**src/rtl/motor_seq_pkg.sv**
```systemverilog
// Shared types and default constants for the two-channel stepper command sequencer.
package motor_seq_pkg;

    typedef enum logic [1:0] {
        DISABLED = 2'd0,
        WAKE     = 2'd1,
        RUN      = 2'd2,
        STOPPING = 2'd3
    } seq_state_t;

    localparam int unsigned DEF_SPEED_W       = 10;
    localparam int unsigned DEF_MAX_SPEED     = 500;
    localparam int unsigned DEF_RAMP_DIV      = 100000;
    localparam int unsigned DEF_RAMP_STEP     = 4;
    localparam int unsigned DEF_DIR_SETUP_CYC = 200;
    localparam int unsigned DEF_WAKE_CYC      = 100000;
    localparam logic [2:0]  DEF_MS_CFG        = 3'b000;

endpackage

```
**src/rtl/motor_ramp_channel.sv**
```systemverilog
// One motor channel: clamps the target, slew-limits the speed and runs the
// ramp-to-zero / direction flip / setup-hold sequence on reversals.
module motor_ramp_channel
    import motor_seq_pkg::*;
#(
    parameter int unsigned SPEED_W       = DEF_SPEED_W,
    parameter int unsigned MAX_SPEED     = DEF_MAX_SPEED,
    parameter int unsigned RAMP_STEP     = DEF_RAMP_STEP,
    parameter int unsigned DIR_SETUP_CYC = DEF_DIR_SETUP_CYC
) (
    input  logic                      clock,
    input  logic                      reset,
    input  logic                      tick,
    input  logic                      enable,
    input  logic                      force_zero,
    input  logic signed [SPEED_W-1:0] tgt,
    output logic        [SPEED_W-1:0] speed,
    output logic                      dir,
    output logic                      idle
);

    localparam int unsigned EW     = SPEED_W + 1;
    localparam int unsigned HOLD_W = $clog2(DIR_SETUP_CYC + 2);
    localparam logic signed [EW-1:0] MAX_S = EW'(MAX_SPEED);
    localparam logic signed [EW-1:0] MIN_S = -MAX_S;

    logic        [SPEED_W-1:0] speed_q, speed_d;
    logic                      dir_q, dir_d;
    logic        [HOLD_W-1:0]  hold_q, hold_d;
    logic                      idle_q, idle_d;

    logic signed [EW-1:0] tgt_ext, tgt_cl;
    logic        [EW-1:0] tmag, spd_ext, up, dn;
    logic                 tgt_neg, tgt_zero, same_dir;

    // Clamp, then work on magnitudes one bit wider than the speed so nothing wraps.
    always_comb begin
        tgt_ext = {tgt[SPEED_W-1], tgt};
        if (force_zero)           tgt_cl = '0;
        else if (tgt_ext > MAX_S) tgt_cl = MAX_S;
        else if (tgt_ext < MIN_S) tgt_cl = MIN_S;
        else                      tgt_cl = tgt_ext;

        tgt_neg  = tgt_cl[EW-1];
        tgt_zero = (tgt_cl == '0);
        tmag     = tgt_neg ? EW'(-tgt_cl) : EW'(tgt_cl);
        same_dir = tgt_zero || (tgt_neg != dir_q);
        spd_ext  = {1'b0, speed_q};
        up       = spd_ext + EW'(RAMP_STEP);
        dn       = (spd_ext > EW'(RAMP_STEP)) ? spd_ext - EW'(RAMP_STEP) : '0;

        speed_d = speed_q;
        dir_d   = dir_q;
        hold_d  = hold_q;
        if (!enable) begin
            speed_d = '0;
            hold_d  = '0;
        end else if (hold_q != '0) begin
            hold_d = hold_q - 1'b1;
        end else if (tick) begin
            if (same_dir) begin
                if (spd_ext < tmag) speed_d = SPEED_W'((up > tmag) ? tmag : up);
                else                speed_d = SPEED_W'((dn < tmag) ? tmag : dn);
            end else if (speed_q != '0) begin
                speed_d = SPEED_W'(dn);
            end else begin
                dir_d  = ~dir_q;
                hold_d = HOLD_W'(DIR_SETUP_CYC);
            end
        end
        idle_d = (speed_d == '0) && (hold_d == '0);
    end

    always_ff @(posedge clock or posedge reset) begin
        if (reset) begin
            speed_q <= '0;
            dir_q   <= 1'b1;
            hold_q  <= '0;
            idle_q  <= 1'b1;
        end else begin
            speed_q <= speed_d;
            dir_q   <= dir_d;
            hold_q  <= hold_d;
            idle_q  <= idle_d;
        end
    end

    assign speed = speed_q;
    assign dir   = dir_q;
    assign idle  = idle_q;

endmodule

```
**src/rtl/motor_cmd_sequencer.sv**
```systemverilog
// Drives both MotorDriver channels from signed ControlLoop targets and owns the
// shared enable/microstep pins: wake delay, graceful stop and estop kill.
module motor_cmd_sequencer
    import motor_seq_pkg::*;
#(
    parameter int unsigned SPEED_W       = DEF_SPEED_W,
    parameter int unsigned MAX_SPEED     = DEF_MAX_SPEED,
    parameter int unsigned RAMP_DIV      = DEF_RAMP_DIV,
    parameter int unsigned RAMP_STEP     = DEF_RAMP_STEP,
    parameter int unsigned DIR_SETUP_CYC = DEF_DIR_SETUP_CYC,
    parameter int unsigned WAKE_CYC      = DEF_WAKE_CYC,
    parameter logic [2:0]  MS_CFG        = DEF_MS_CFG
) (
    input  logic                      clock,
    input  logic                      reset,
    input  logic                      arm,
    input  logic                      estop,
    input  logic signed [SPEED_W-1:0] target_left,
    input  logic signed [SPEED_W-1:0] target_right,
    input  logic                      target_valid,
    output logic        [SPEED_W-1:0] left_speed,
    output logic                      left_dir,
    output logic        [SPEED_W-1:0] right_speed,
    output logic                      right_dir,
    output logic                      run_en,
    output logic                      en_n,
    output logic        [2:0]         ms,
    output logic                      fault,
    output seq_state_t                state
);

    localparam int unsigned PRESC_W = $clog2(RAMP_DIV + 1);
    localparam int unsigned WAKE_W  = $clog2(WAKE_CYC + 1);

    seq_state_t                state_q;
    logic        [PRESC_W-1:0] presc_q;
    logic        [WAKE_W-1:0]  wake_q;
    logic                      run_en_q, en_n_q, fault_q;
    logic        [2:0]         ms_q;
    logic signed [SPEED_W-1:0] tgt_l_q, tgt_r_q;
    logic                      active_c, tick_c, ch_en_c, stop_c, idle_l, idle_r;

    assign active_c = (state_q == RUN) || (state_q == STOPPING);
    assign tick_c   = active_c && (presc_q == PRESC_W'(RAMP_DIV - 1));
    assign ch_en_c  = active_c && !estop;
    assign stop_c   = (state_q == STOPPING);

    always_ff @(posedge clock or posedge reset) begin
        if (reset) begin
            tgt_l_q <= '0;
            tgt_r_q <= '0;
        end else if (target_valid) begin
            tgt_l_q <= target_left;
            tgt_r_q <= target_right;
        end
    end

    // Sequencer FSM with prescaler, wake counter and fault latch; estop overrides everything.
    always_ff @(posedge clock or posedge reset) begin
        if (reset) begin
            state_q  <= DISABLED;
            presc_q  <= '0;
            wake_q   <= '0;
            run_en_q <= 1'b0;
            en_n_q   <= 1'b1;
            ms_q     <= 3'b000;
            fault_q  <= 1'b0;
        end else if (estop) begin
            state_q  <= DISABLED;
            presc_q  <= '0;
            wake_q   <= '0;
            run_en_q <= 1'b0;
            en_n_q   <= 1'b1;
            ms_q     <= 3'b000;
            fault_q  <= 1'b1;
        end else begin
            if (fault_q && !arm) fault_q <= 1'b0;
            if (active_c) presc_q <= tick_c ? '0 : presc_q + 1'b1;
            case (state_q)
                DISABLED: begin
                    if (arm && !fault_q) begin
                        state_q <= WAKE;
                        wake_q  <= '0;
                        en_n_q  <= 1'b0;
                        ms_q    <= MS_CFG;
                    end
                end
                WAKE: begin
                    if (!arm) begin
                        state_q <= DISABLED;
                        en_n_q  <= 1'b1;
                        ms_q    <= 3'b000;
                    end else if (wake_q == WAKE_W'(WAKE_CYC - 1)) begin
                        state_q  <= RUN;
                        presc_q  <= '0;
                        run_en_q <= 1'b1;
                    end else begin
                        wake_q <= wake_q + 1'b1;
                    end
                end
                RUN: begin
                    if (!arm) state_q <= STOPPING;
                end
                STOPPING: begin
                    if (arm) begin
                        state_q  <= WAKE;
                        wake_q   <= '0;
                        run_en_q <= 1'b0;
                    end else if (idle_l && idle_r) begin
                        state_q  <= DISABLED;
                        run_en_q <= 1'b0;
                        en_n_q   <= 1'b1;
                        ms_q     <= 3'b000;
                    end
                end
                default: state_q <= DISABLED;
            endcase
        end
    end

    motor_ramp_channel #(
        .SPEED_W(SPEED_W), .MAX_SPEED(MAX_SPEED),
        .RAMP_STEP(RAMP_STEP), .DIR_SETUP_CYC(DIR_SETUP_CYC)
    ) u_left (
        .clock(clock), .reset(reset), .tick(tick_c), .enable(ch_en_c),
        .force_zero(stop_c), .tgt(tgt_l_q),
        .speed(left_speed), .dir(left_dir), .idle(idle_l)
    );

    motor_ramp_channel #(
        .SPEED_W(SPEED_W), .MAX_SPEED(MAX_SPEED),
        .RAMP_STEP(RAMP_STEP), .DIR_SETUP_CYC(DIR_SETUP_CYC)
    ) u_right (
        .clock(clock), .reset(reset), .tick(tick_c), .enable(ch_en_c),
        .force_zero(stop_c), .tgt(tgt_r_q),
        .speed(right_speed), .dir(right_dir), .idle(idle_r)
    );

    assign state  = state_q;
    assign run_en = run_en_q;
    assign en_n   = en_n_q;
    assign ms     = ms_q;
    assign fault  = fault_q;

endmodule

```
**config.mk**
```make
export PLATFORM = ihp-sg13g2
export DESIGN_NAME = motor_cmd_sequencer
export DESIGN_NICKNAME = d
export VERILOG_FILES = /design/src/rtl/motor_seq_pkg.sv /design/src/rtl/motor_ramp_channel.sv /design/src/rtl/motor_cmd_sequencer.sv
export SDC_FILE = /design/constraint.sdc
export NUM_CORES = 1
export LEC_CHECK = 0
export BUFFER_PORTS_ARGS = -buffer_cell sg13g2_buf_1
export CAP_MARGIN = 10
export CORE_UTILIZATION = 38
export CTS_CLUSTER_DIAMETER = 150
export DETAILED_ROUTE_END_ITERATION = 8
export GPL_TIMING_DRIVEN = 0
export PLACE_DENSITY = 0.63
export SLEW_MARGIN = 10
export SYNTH_ARGS = -nofsm -noshare
export SYNTH_HDL_FRONTEND = slang
export SYNTH_SLANG_ARGS = --single-unit
```
**constraint.sdc**
```tcl
create_clock -name clock -period 3 [get_ports clock]
set_input_delay 0.9 -clock clock [delete_from_list [all_inputs] [get_ports clock]]
set_output_delay 0.9 -clock clock [all_outputs]
set_load 0.01 [all_outputs]
```
# Word level (Yosys, flattened, before mapping)
# Index checks and enable logic that the tools add are counted.
dict set report word_totals {
  reg_bits 102
  input_bits 25
  output_inout_bits 30
  word_cells 174
}
dict set report op_classes {
  addsub 10
  n_lt_le_gt_ge 12
  eq_ne 18
  mux 76
  bitwise_logic 8
  n_reduce_logical 33
}
# op n
set ops {}
lappend ops {{two-way mux 17 bit} 11}
lappend ops {{two-way mux 10 bit} 16}
lappend ops {{two-way mux 11 bit} 10}
lappend ops {{two-way mux 8 bit} 10}
lappend ops {{case mux 17 bit (3 select lines)} 1}
lappend ops {{adder 17 x 1 -> 17 bit (second input constant)} 2}
lappend ops {{== test 17 bit (second input constant)} 2}
lappend ops {{inequality test 3 bit (second input constant)} 8}
lappend ops {{adder 10 x 3 -> 11 bit (second input constant)} 2}
lappend ops {{> comparator 11 bit} 2}
lappend ops {{logical NOT 11 bit} 2}
lappend ops {{< comparator 10 x 11 -> 1 bit} 2}
lappend ops {{< comparator 11 bit} 2}
lappend ops {{negator 11 bit} 2}
lappend ops {{subtractor 10 x 3 -> 11 bit (second input constant)} 2}
lappend ops {{> comparator 10 bit (second input constant)} 2}
lappend ops {{> comparator 10 x 3 -> 1 bit (second input constant)} 2}
lappend ops {{logical NOT 10 bit} 2}
lappend ops {{< comparator 10 bit (second input constant)} 2}
lappend ops {{AND reduction 5 bit} 4}
lappend ops {{nonzero test 10 bit} 2}
lappend ops {{logical NOT 8 bit} 2}
lappend ops {{nonzero test 8 bit} 2}
lappend ops {{subtractor 8 x 1 -> 8 bit (second input constant)} 2}
lappend ops {{other kinds (22)} 63}

# Logic depth before layout (Yosys ltp)
# Gate-level depths: netlist (run 1).
dict set report depth {
  depth_word 15
  ltp_mapped 16
  mapped_depth_nobuf 12
}

# By module
# Synthesis (run 1) repeated with hierarchy kept, for this count alone.
dict set report hier_totals {
  cells_unflattened 1157
  area_unflattened_um2 15392.7
}
# mod instances cells_each area_each_um2
set modules_own_cells {}
lappend modules_own_cells {motor_cmd_sequencer 1 295 5292.6}
lappend modules_own_cells {{motor_ramp_channel at u_right} 1 446 5101.8}
lappend modules_own_cells {{motor_ramp_channel at u_left} 1 416 4998.4}

# Least setup slack after synthesis (run 1)
# Ideal clock, no wire load.
dict set report synth_timing {
  path_type {input -> register}
  startpoint {input arm}
  endpoint {register wake_q[16]}
  setup_time_ps 122
  arrival_ps 2181
  required_ps 2878
  path_slack_ps 697
  stages 10
  path_buffers 2
  path_cell_list {buf_1 > a21oi_1 > nor3_1 > and3_1 > and3_1 > and3_1 > buf_1 > nand4_1 > xor2_1 > nor2_1}
}
dict set report synth_between {
  elab_chain_len 3
  elab_cells_between_ends 5
  classes_between {3 x eq/ne; 2 x reduce/logical}
}
# element line
set synth_lines {}
lappend synth_lines {{from (decl)} motor_cmd_sequencer.sv:16} ;# input logic arm,
lappend synth_lines {{logical AND 1 bit} motor_cmd_sequencer.sv:81} ;# if (arm && !fault_q) begin
lappend synth_lines {{inequality test 3 bit (no source line)} --}
lappend synth_lines {{AND reduction 5 bit (no source line) (*)} --}
lappend synth_lines {{to (signal assigned)} motor_cmd_sequencer.sv:98} ;# wake_q <= wake_q + 1'b1;
lappend synth_lines {{to (decl)} motor_cmd_sequencer.sv:37} ;# logic [WAKE_W-1:0] wake_q;
# Every way passes the cells marked *; elsewhere a longest branch is shown, timed or not.
# A chain may end at the register's enable or synchronous reset.

# Worst setup path in the final report (run 1)
dict set report layout_timing {
  startpoint {register u_right.speed_q[2], in the netlist u_right.speed[2]}
  endpoint {register u_right.idle_q, in the netlist u_right.idle}
}
dict set report layout_between {
  elab_chain_len 11
  elab_cells_between_ends 24
  classes_between {2 x add/sub; 4 x order compare; 14 x mux; 4 x reduce/logical}
}
# element line
set layout_lines {}
lappend layout_lines {{from (decl)} motor_ramp_channel.sv:27} ;# logic [SPEED_W-1:0] speed_q, speed_d;
lappend layout_lines {{from (signal assigned)} motor_ramp_channel.sv:81} ;# speed_q <= speed_d;
lappend layout_lines {{subtractor 10 x 3 -> 11 bit or > comparator 10 x 3 -> 1 bit (tied branches)} motor_ramp_channel.sv:50} ;# dn = (spd_ext > EW'(RAMP_STEP)) ? spd_ext - EW'(RAMP_STEP) : '0;
lappend layout_lines {{two-way mux 11 bit} motor_ramp_channel.sv:50}
lappend layout_lines {{< comparator 11 bit} motor_ramp_channel.sv:63} ;# else speed_d = SPEED_W'((dn < tmag) ? tmag : dn);
lappend layout_lines {{two-way mux 10 bit} motor_ramp_channel.sv:63}
lappend layout_lines {{two-way mux 10 bit} motor_ramp_channel.sv:62} ;# if (spd_ext < tmag) speed_d = SPEED_W'((up > tmag) ? tmag : up);
lappend layout_lines {{two-way mux 10 bit} motor_ramp_channel.sv:61} ;# if (same_dir) begin
lappend layout_lines {{two-way mux 10 bit} motor_ramp_channel.sv:60} ;# end else if (tick) begin
lappend layout_lines {{two-way mux 10 bit} motor_ramp_channel.sv:58} ;# end else if (hold_q != '0) begin
lappend layout_lines {{two-way mux 10 bit} motor_ramp_channel.sv:55} ;# if (!enable) begin
lappend layout_lines {{logical NOT 10 bit} motor_ramp_channel.sv:71} ;# idle_d = (speed_d == '0) && (hold_d == '0);
lappend layout_lines {{logical AND 1 bit (*)} motor_ramp_channel.sv:71}
lappend layout_lines {{to (signal assigned)} motor_ramp_channel.sv:84} ;# idle_q <= idle_d;
lappend layout_lines {{to (decl)} motor_ramp_channel.sv:30} ;# logic idle_q, idle_d;
# Marked as above.

==> reports/summary.md, run 1 <==
Run status
- complete, but fails checks — status
- fanout limit — violated checks

Synth
- 33.4% — share of the synthesized area in the top cell type
- 13.4 um2 — average cell area after synthesis
- 38 — unique cell type count in the Yosys netlist
- 1 — Syn. warnings
- 14500 um2 — post-synth design cell area
- 33.4% — share of synthesized area occupied by flip-flops and latches
- 99 — #FFs+latches synth
- dfrbpq_1, nand2_1, o21ai_1, nor2_1, xnor2_1 — ranking of synthesized cells by area
- dfrbpq_1 — cell taking the most area after synthesis
- 1086 — Mapped Cells

Global route
- 52700 um — global-route wire length before repair
- 0 — antenna violations before repair
- 8.29% — GRT Resource Usage Total
- 7976 — via count of the first global-routing pass
- 17 — pin count of the biggest net entering global routing
- 0 — GR Overflow Total

Job
- 0 — max capacitance violation total

Finish
- 12.5% — Synth-to-Final Area Change
- 16400 um2 — Layout Cell Area excl Fill
- 1243 — Layout Cells excl Fill
- 0 — number of inserted diodes
- 2389 — number of fill cells
- 6.76% — share of cells above drive strength 1
- 1257 — number of nets in the finished design

Worst setup path
- register — kind of end point of the critical path
- register to register — type of the setup path with the least slack
- 0.17 ns — reg-to-reg slack, setup
- 3.13 ns — critical path data required time
- 8 — highest net fanout along the worst path
- 2.97 ns — Arrival @ worst endpoint
- u_right.speed[2] — Reg2Reg Launch Point
- register — element type at the critical path start
- u_right.speed[2] — launching instance or port of the critical path

Floorplan
- 37600 um2 — core area
- 55 — total I/O pin count
- 231 um — die width
- 53200 um2 — Die Outline Area
- 38.7% — effective utilization at floorplan
- 231 um — die boundary height
- 51 — total number of placement rows
- 0 — Well-Tap Cells

Pwr
- 2810 uW — Pint
- 697 uW — net load switching power
- 19.8% — proportion of total power due to net switching
- 12.8% — combinational share of power
- 1.39 uW — leakage power total
- 7.50 mV — worst vdd ir
- 35.2% — Clock power frac
- 52.0% — portion of total power attributed to sequential cells
- 215 nW/um2 — P per Cell Area

Routing
- 17600 um — Metal2 Routed Length
- 8189 — total number of vias
- 0 — Detail Route Antenna Nets
- 27.0 um — routed length per placed instance
- 14400 um — length of routed Metal3 wiring
- 6.59 — via count normalized by instance count
- 1550 um — WL Metal4
- 0 — residual DRC count
- 473 — violation count after the first detailed-routing iteration
- 33500 um — total wirelength of the detailed-routed design
- 5 — iteration count of the initial detailed-routing pass

Clocking
- 0.30 ns — Skew-Pair Late Insertion Delay
- 0.03 ns — clock slew seen by the registers of the worst setup and hold paths
- built — TritonCTS clock tree
- buf_8 — Root Buffer Master
- 4 — CTS H-tree lvls
- 17 — total CTS buffers
- 0 — CTS Hold Buffers Added
- 2 — number of buffers between clock root and the deepest sink
- 99 — TritonCTS Sinks

Timing
- 1 — pins over their fanout limit
- 0.165 ns — worst path setup slack after routing
- 2.83 ns — final critical path time including I/O delays and setup
- 353 MHz — Fmax achieved
- 94.5% — Final period util
- 0.366 ns — Tightest Pin Transition
- 0.00466 ns — clock skew after layout
- 0.304 ns — post-route worst hold slack
- 85.4% — Slew Limit Headroom
- 0 — count of final setup violators
- 0 — count of pins over their slew limit
- 0 — number of hold violations in the final report
- 0 ns — setup total negative slack

Placed design
- 26700 um — Post-DP HPWL
- -0.00438 ns — pre-CTS worst setup slack
- 0.497 — gpl congestion
- 1201 — number of cells in the design after placement
- 15400 um2 — post-place instance area
- 48 — IO buf count

Worst hold path
- u_right.hold_q[7] — hold path start
- register to register — path category of the worst min-delay check

synth_stat cells, drive strengths merged:
master / count
nand2: 112
nor2: 109
buf: 103
dfrbpq: 99
o21ai: 88
a21oi: 68
inv: 53
nand3: 44
xnor2: 44
nor3: 43
and2: 38
a21o: 34
a221oi: 29
nand2b: 25
a22oi: 24
nand4: 23
nor4: 22
xor2: 22
mux2: 20
or2: 20
nor2b: 16
or4: 14
and3: 12
and4: 11
nand3b: 7
or3: 5
tielo: 1
cell usage in the layout (no fill, tap or decap), types with 29 or more instances in the layout:
master    synthesis  routed
dfrbpq_1         99      98
and2_1           38      38
inv_1            53      66
nor2_1          107     106
a21o_1           33      33
buf_1            70     182
o21ai_1          88      88
a221oi_1         29      29
nand2_1         111     110
xnor2_1          44      44
a21oi_1          66      64
nor3_1           40      40
nand3_1          44      44
cells by family after synthesis:
group / synth area share (%)
AND/OR/NAND/NOR: 31.0
AO/OA/AOI/OAI: 17.5
buffers and inverters: 9.02
flip-flops: 33.4
XOR/XNOR: 6.59
multiplexers: 2.50
other: 0.0499
area by class of cell:
class	instances	area [um2]	area share (%)
buffer	101	1010	6.19
clock buffer	17	749	4.58
clock inverter	13	70.8	0.432
inverter	53	288	1.76
multi-input combinational	830	8420	51.5
sequential	99	4850	29.7
tie	3	21.8	0.133
timing repair buffer	127	947	5.79
power groups by stage:
| stage | Sequential (uW) | Clock [uW] | Combinational [uW] |
|---|---|---|---|
| 2_1_floorplan | 1850 | 0 | 319 |
| 3_3_place_gp | 1850 | 0 | 404 |
| 3_5_place_dp | 1840 | 0 | 431 |
| 4_1_cts | 1830 | 1260 | 433 |
| 5_1_grt | 1830 | 1310 | 495 |
| 6_report | 1830 | 1240 | 448 |
layer usage:
| metal | vias up | GRT usage (%) | share of wire (%) |
|---|---|---|---|
| Metal3 | 259 | 12.6 | 43 |
| Metal5 | - | 0 | 0.078 |
| Metal1 | 4127 | - | - |
| Metal2 | 3799 | 21.4 | 52 |
| Metal4 | 4 | 0.179 | 4.6 |
critical path, cell delays in order (launching register included):
cell	delay [ns]
dfrbpq_1	0.23
buf_1	0.13
buf_1	0.18
inv_1	0.18
nor2_1	0.26
xnor2_1	0.21
a221oi_1	0.14
a21o_1	0.14
nand4_1	0.09
buf_4	0.11
a21oi_2	0.09
buf_2	0.11
buf_1	0.17
a221oi_1	0.13
a21oi_1	0.15
and4_1	0.17
nand4_1	0.17
metrics by stage:
stage / total power, uW / util, %
after floorplan: 2160 / -
after global placement: 2260 / 39.7
after detailed placement: 2270 / 40.9
after CTS: 3520 / 43.1
after global routing: 3640 / 43.6
final: 3510 / 43.6
state kept, by name (all words and copies together) (netlist names):
register        cells
u_left.dir          1
wake_q             17
run_en              1
u_right.speed      10
state               2
tgt_r_q            10
u_left.idle         1
u_left.hold_q       8
u_right.hold_q      8
fault               1
u_left.speed       10
u_right.dir         1
en_n                1
tgt_l_q            10
presc_q            17
u_right.idle        1
worst paths after layout:
check / endpoint / cells after the start
max in group asynchronous: wake_q[15] / 6
setup reg to reg: u_right.idle / 16
hold reg to reg: u_right.hold_q[7] / 2
setup / recovery: u_right.idle / 16
hold / removal: u_right.hold_q[7] / 2
min in group asynchronous: tgt_l_q[9] / 3
timing repair:
item	in CTS	in global routing
setup buffers	1	13
pin swaps	2	8
setup endpoints to repair	1	2
gates resized for setup	0	18
Power figures use the tool's default switching activity.
==> run 2, diff against run 1 <==
--- a/config.mk
+++ b/config.mk
@@ -5,13 +5,13 @@
 export SDC_FILE = /design/constraint.sdc
 export NUM_CORES = 1
 export LEC_CHECK = 0
-export BUFFER_PORTS_ARGS = -buffer_cell sg13g2_buf_1
 export CAP_MARGIN = 10
 export CORE_UTILIZATION = 38
 export CTS_CLUSTER_DIAMETER = 150
 export DETAILED_ROUTE_END_ITERATION = 8
+export DONT_BUFFER_PORTS = 1
 export GPL_TIMING_DRIVEN = 0
-export PLACE_DENSITY = 0.63
+export PLACE_DENSITY = 0.62
 export SLEW_MARGIN = 10
 export SYNTH_ARGS = -nofsm -noshare
 export SYNTH_HDL_FRONTEND = slang
==> run 2 against run 1 <==
The flow still finishes with violations (fanout limit). Die area is the same. Worst hold slack lost 0.0043 ns. Design area down 2.2%. Routed wire length down 0.55%. Clock-buffer cell count is the same. Setup slack better by 0.031 ns. Core utilization is 0.97 points lower. Critical path depth rose by 1. Total power down 0.72%. Register-to-register slack gained 0.03 ns. Sequential power barely moved. Flip-flop and latch count unchanged. Largest power group unchanged. Highest routed layer unchanged.
==> reports/summary.md, run 2 (same netlist as run 1, synthesis figures left out) <==
Clocking
- 0.30 ns — Skew-Pair Late Insertion Delay, about the same
- 0.03 ns — clock slew seen by the registers of the worst setup and hold paths, about the same
- 4 — CTS H-tree lvls, unchanged
- 0 — CTS Hold Buffers Added, unchanged
- built — TritonCTS clock tree
- 17 — total CTS buffers, unchanged
- buf_8 — Root Buffer Master
- 2 — number of buffers between clock root and the deepest sink, unchanged
- 99 — TritonCTS Sinks, unchanged

Worst setup path
- 8 — highest net fanout along the worst path, unchanged
- u_left.idle — capturing point of the worst reg2reg path
- tgt_l_q[1] — launching instance or port of the critical path
- register — kind of end point of the critical path
- 2.97 ns — Arrival @ worst endpoint, about the same
- u_left.idle — endpoint of the most critical setup path
- 17 — Register-to-Register Path Depth, +1
- register — element type at the critical path start
- register to register — type of the setup path with the least slack
- 0.20 ns — reg-to-reg slack, setup, +0.03 ns
- tgt_l_q[1] — Reg2Reg Launch Point
- 3.17 ns — critical path data required time, +0.04 ns

Routing
- 17400 um — Metal2 Routed Length, -0.76%
- 0 — Detail Route Antenna Nets, unchanged
- 5 — iteration count of the initial detailed-routing pass, unchanged
- 1390 um — WL Metal4, -10%
- 6.75 — via count normalized by instance count, +2.4%
- 33400 um — total wirelength of the detailed-routed design, -0.55%
- 8052 — total number of vias, -1.7%
- Metal5 — highest metal layer with signal wires
- 28.0 um — routed length per placed instance, +3.6%
- 14500 um — length of routed Metal3 wiring, +0.88%
- 541 — violation count after the first detailed-routing iteration, +14%
- 0 — residual DRC count, unchanged

Global route
- 52000 um — global-route wire length before repair, -1.4%
- 0 — antenna violations before repair, unchanged
- 17 — pin count of the biggest net entering global routing, unchanged
- 8.22% — GRT Resource Usage Total, -0.066 points
- 0 — GR Overflow Total, unchanged
- 7787 — via count of the first global-routing pass, -2.4%

Floorplan
- 231 um — die boundary height, unchanged
- 37600 um2 — core area, unchanged
- 53200 um2 — Die Outline Area, unchanged
- 51 — total number of placement rows, unchanged
- 0 — Well-Tap Cells, unchanged
- 38.7% — effective utilization at floorplan, unchanged
- 231 um — die width, unchanged
- 55 — total I/O pin count, unchanged

Finish
- 10.0% — Synth-to-Final Area Change
- 1193 — Layout Cells excl Fill, -4.0%
- 4850 um2 — area taken by flip-flops and latches, about the same
- 0 — number of inserted diodes, unchanged
- 1207 — number of nets in the finished design, -4.0%
- 16000 um2 — Layout Cell Area excl Fill, -2.2%
- 7.38% — share of cells above drive strength 1, +0.62 points
- buf_1 — most common library cell in the layout ignoring fill and taps
- buf_1, nand2_1, nor2_1, dfrbpq_1, o21ai_1 — commonest non-fill, non-tap cells in the layout
- 8410 um2 — area occupied by multi-input gates, -0.13%
- presc_q x17, wake_q x17 — largest registers
- 2416 — number of fill cells, +1.1%

Worst hold path
- register to register — path category of the worst min-delay check

Pwr
- 35.1% — Clock power frac, about the same
- 678 uW — net load switching power, -2.8%
- 4.79 mV — worst vdd ir, -36%
- 2810 uW — Pint, -0.22%
- 19.4% — proportion of total power due to net switching, -0.41 points
- 3490 uW — post-layout total power, -0.72%
- 12.5% — combinational share of power, -0.3 points
- 218 nW/um2 — P per Cell Area, +1.5%
- 1.41 uW — leakage power total, +1.2%
- 52.4% — portion of total power attributed to sequential cells, +0.4 points

Job
- 0 — max capacitance violation total, unchanged

Timing
- 0.00512 ns — clock skew after layout, +0.000461 ns
- 2.80 ns — final critical path time including I/O delays and setup, -0.0306 ns
- 0 — count of final setup violators, unchanged
- 0 — number of hold violations in the final report, unchanged
- 0 — count of pins over their slew limit, unchanged
- 86.3% — Slew Limit Headroom, +0.90 points
- 0.344 ns — Tightest Pin Transition, -0.0226 ns
- 1 — pins over their fanout limit, unchanged
- 357 MHz — Fmax achieved, +1.1%
- 0.300 ns — post-route worst hold slack, -0.00426 ns
- 0.196 ns — worst path setup slack after routing, +0.0306 ns
- 93.5% — Final period util, -1.0 points

Placed design
- -0.00199 ns — pre-CTS worst setup slack, +0.00239 ns
- 1152 — number of cells in the design after placement, -4.1%
- 15000 um2 — post-place instance area, -2.3%
- 0 — IO buf count, -100%
- 0.479 — gpl congestion, -3.7%
- 26700 um — Post-DP HPWL, about the same

Run status
- complete, but fails checks — status
- fanout limit — violated checks

-- run 2: cell type report --
| cell class | instances | area share (%) |
|---|---|---|
| repair buffers | 76 | 3.65 |
| clock inverters | 13 | 0.442 |
| clock buffers | 17 | 4.68 |
| tie cells | 3 | 0.136 |
| plain buffers | 102 | 6.40 |
| multi-input cells | 830 | 52.6 |
| flip-flops and latches | 99 | 30.3 |
| inverters | 53 | 1.80 |
-- run 2: critical path, cell delays in order (launching register included) --
cell      delay, ns
dfrbpq_1       0.17
buf_4          0.07
buf_1          0.14
nor4_2         0.26
nand4_1        0.20
and4_1         0.14
buf_4          0.08
buf_2          0.11
a21oi_2        0.13
nor4_2         0.07
a221oi_1       0.27
a21oi_2        0.15
o21ai_1        0.17
buf_1          0.13
a21oi_1        0.05
a221oi_1       0.13
a21oi_1        0.15
or4_1          0.25
-- run 2: per-layer routing --
| metal | vias up | track usage [%] |
|---|---|---|
| Metal1 | 4032 | - |
| Metal2 | 3741 | 20.8 |
| Metal3 | 275 | 12.9 |
| Metal4 | 4 | 0.0406 |
| Metal5 | - | 0 |
-- run 2: metrics by stage --
step,utilization (%),TNS (ns)
after floorplan,-,0
after global routing,42.6,-0.00249
after detailed placement,40.0,-0.00199
after CTS,42.2,0
final,42.6,0
after global placement,38.7,-53.03
-- run 2: what timing repair did --
action / in CTS / in global routing
setup endpoints to repair: 0 / 6
gates resized for setup: 0 / 23
setup buffers: 0 / 12
-- run 2: power groups by stage --
| stage | clock, uW | sequential (uW) | combinational, uW |
|---|---|---|---|
| finish | 1220 | 1830 | 436 |
| global placement | 0 | 1850 | 394 |
| CTS | 1240 | 1830 | 423 |
| global route | 1290 | 1830 | 483 |
| floorplan | 0 | 1850 | 319 |
| detailed placement | 0 | 1840 | 421 |
-- run 2: worst min-delay path by stage --
stage / cells after the start / slack [ns] / startpoint / endpoint
global route: 2 / 0.31 / u_right.hold_q[7] / u_right.hold_q[7]
finish: 2 / 0.30 / u_left.hold_q[5] / u_left.hold_q[5]
global placement: 2 / 0.29 / u_right.hold_q[7] / u_right.hold_q[7]
floorplan: 2 / 0.26 / en_n / en_n
CTS: 1 / 0.30 / u_left.hold_q[0] / u_left.hold_q[0]
detailed placement: 1 / 0.29 / u_left.hold_q[0] / u_left.hold_q[0]
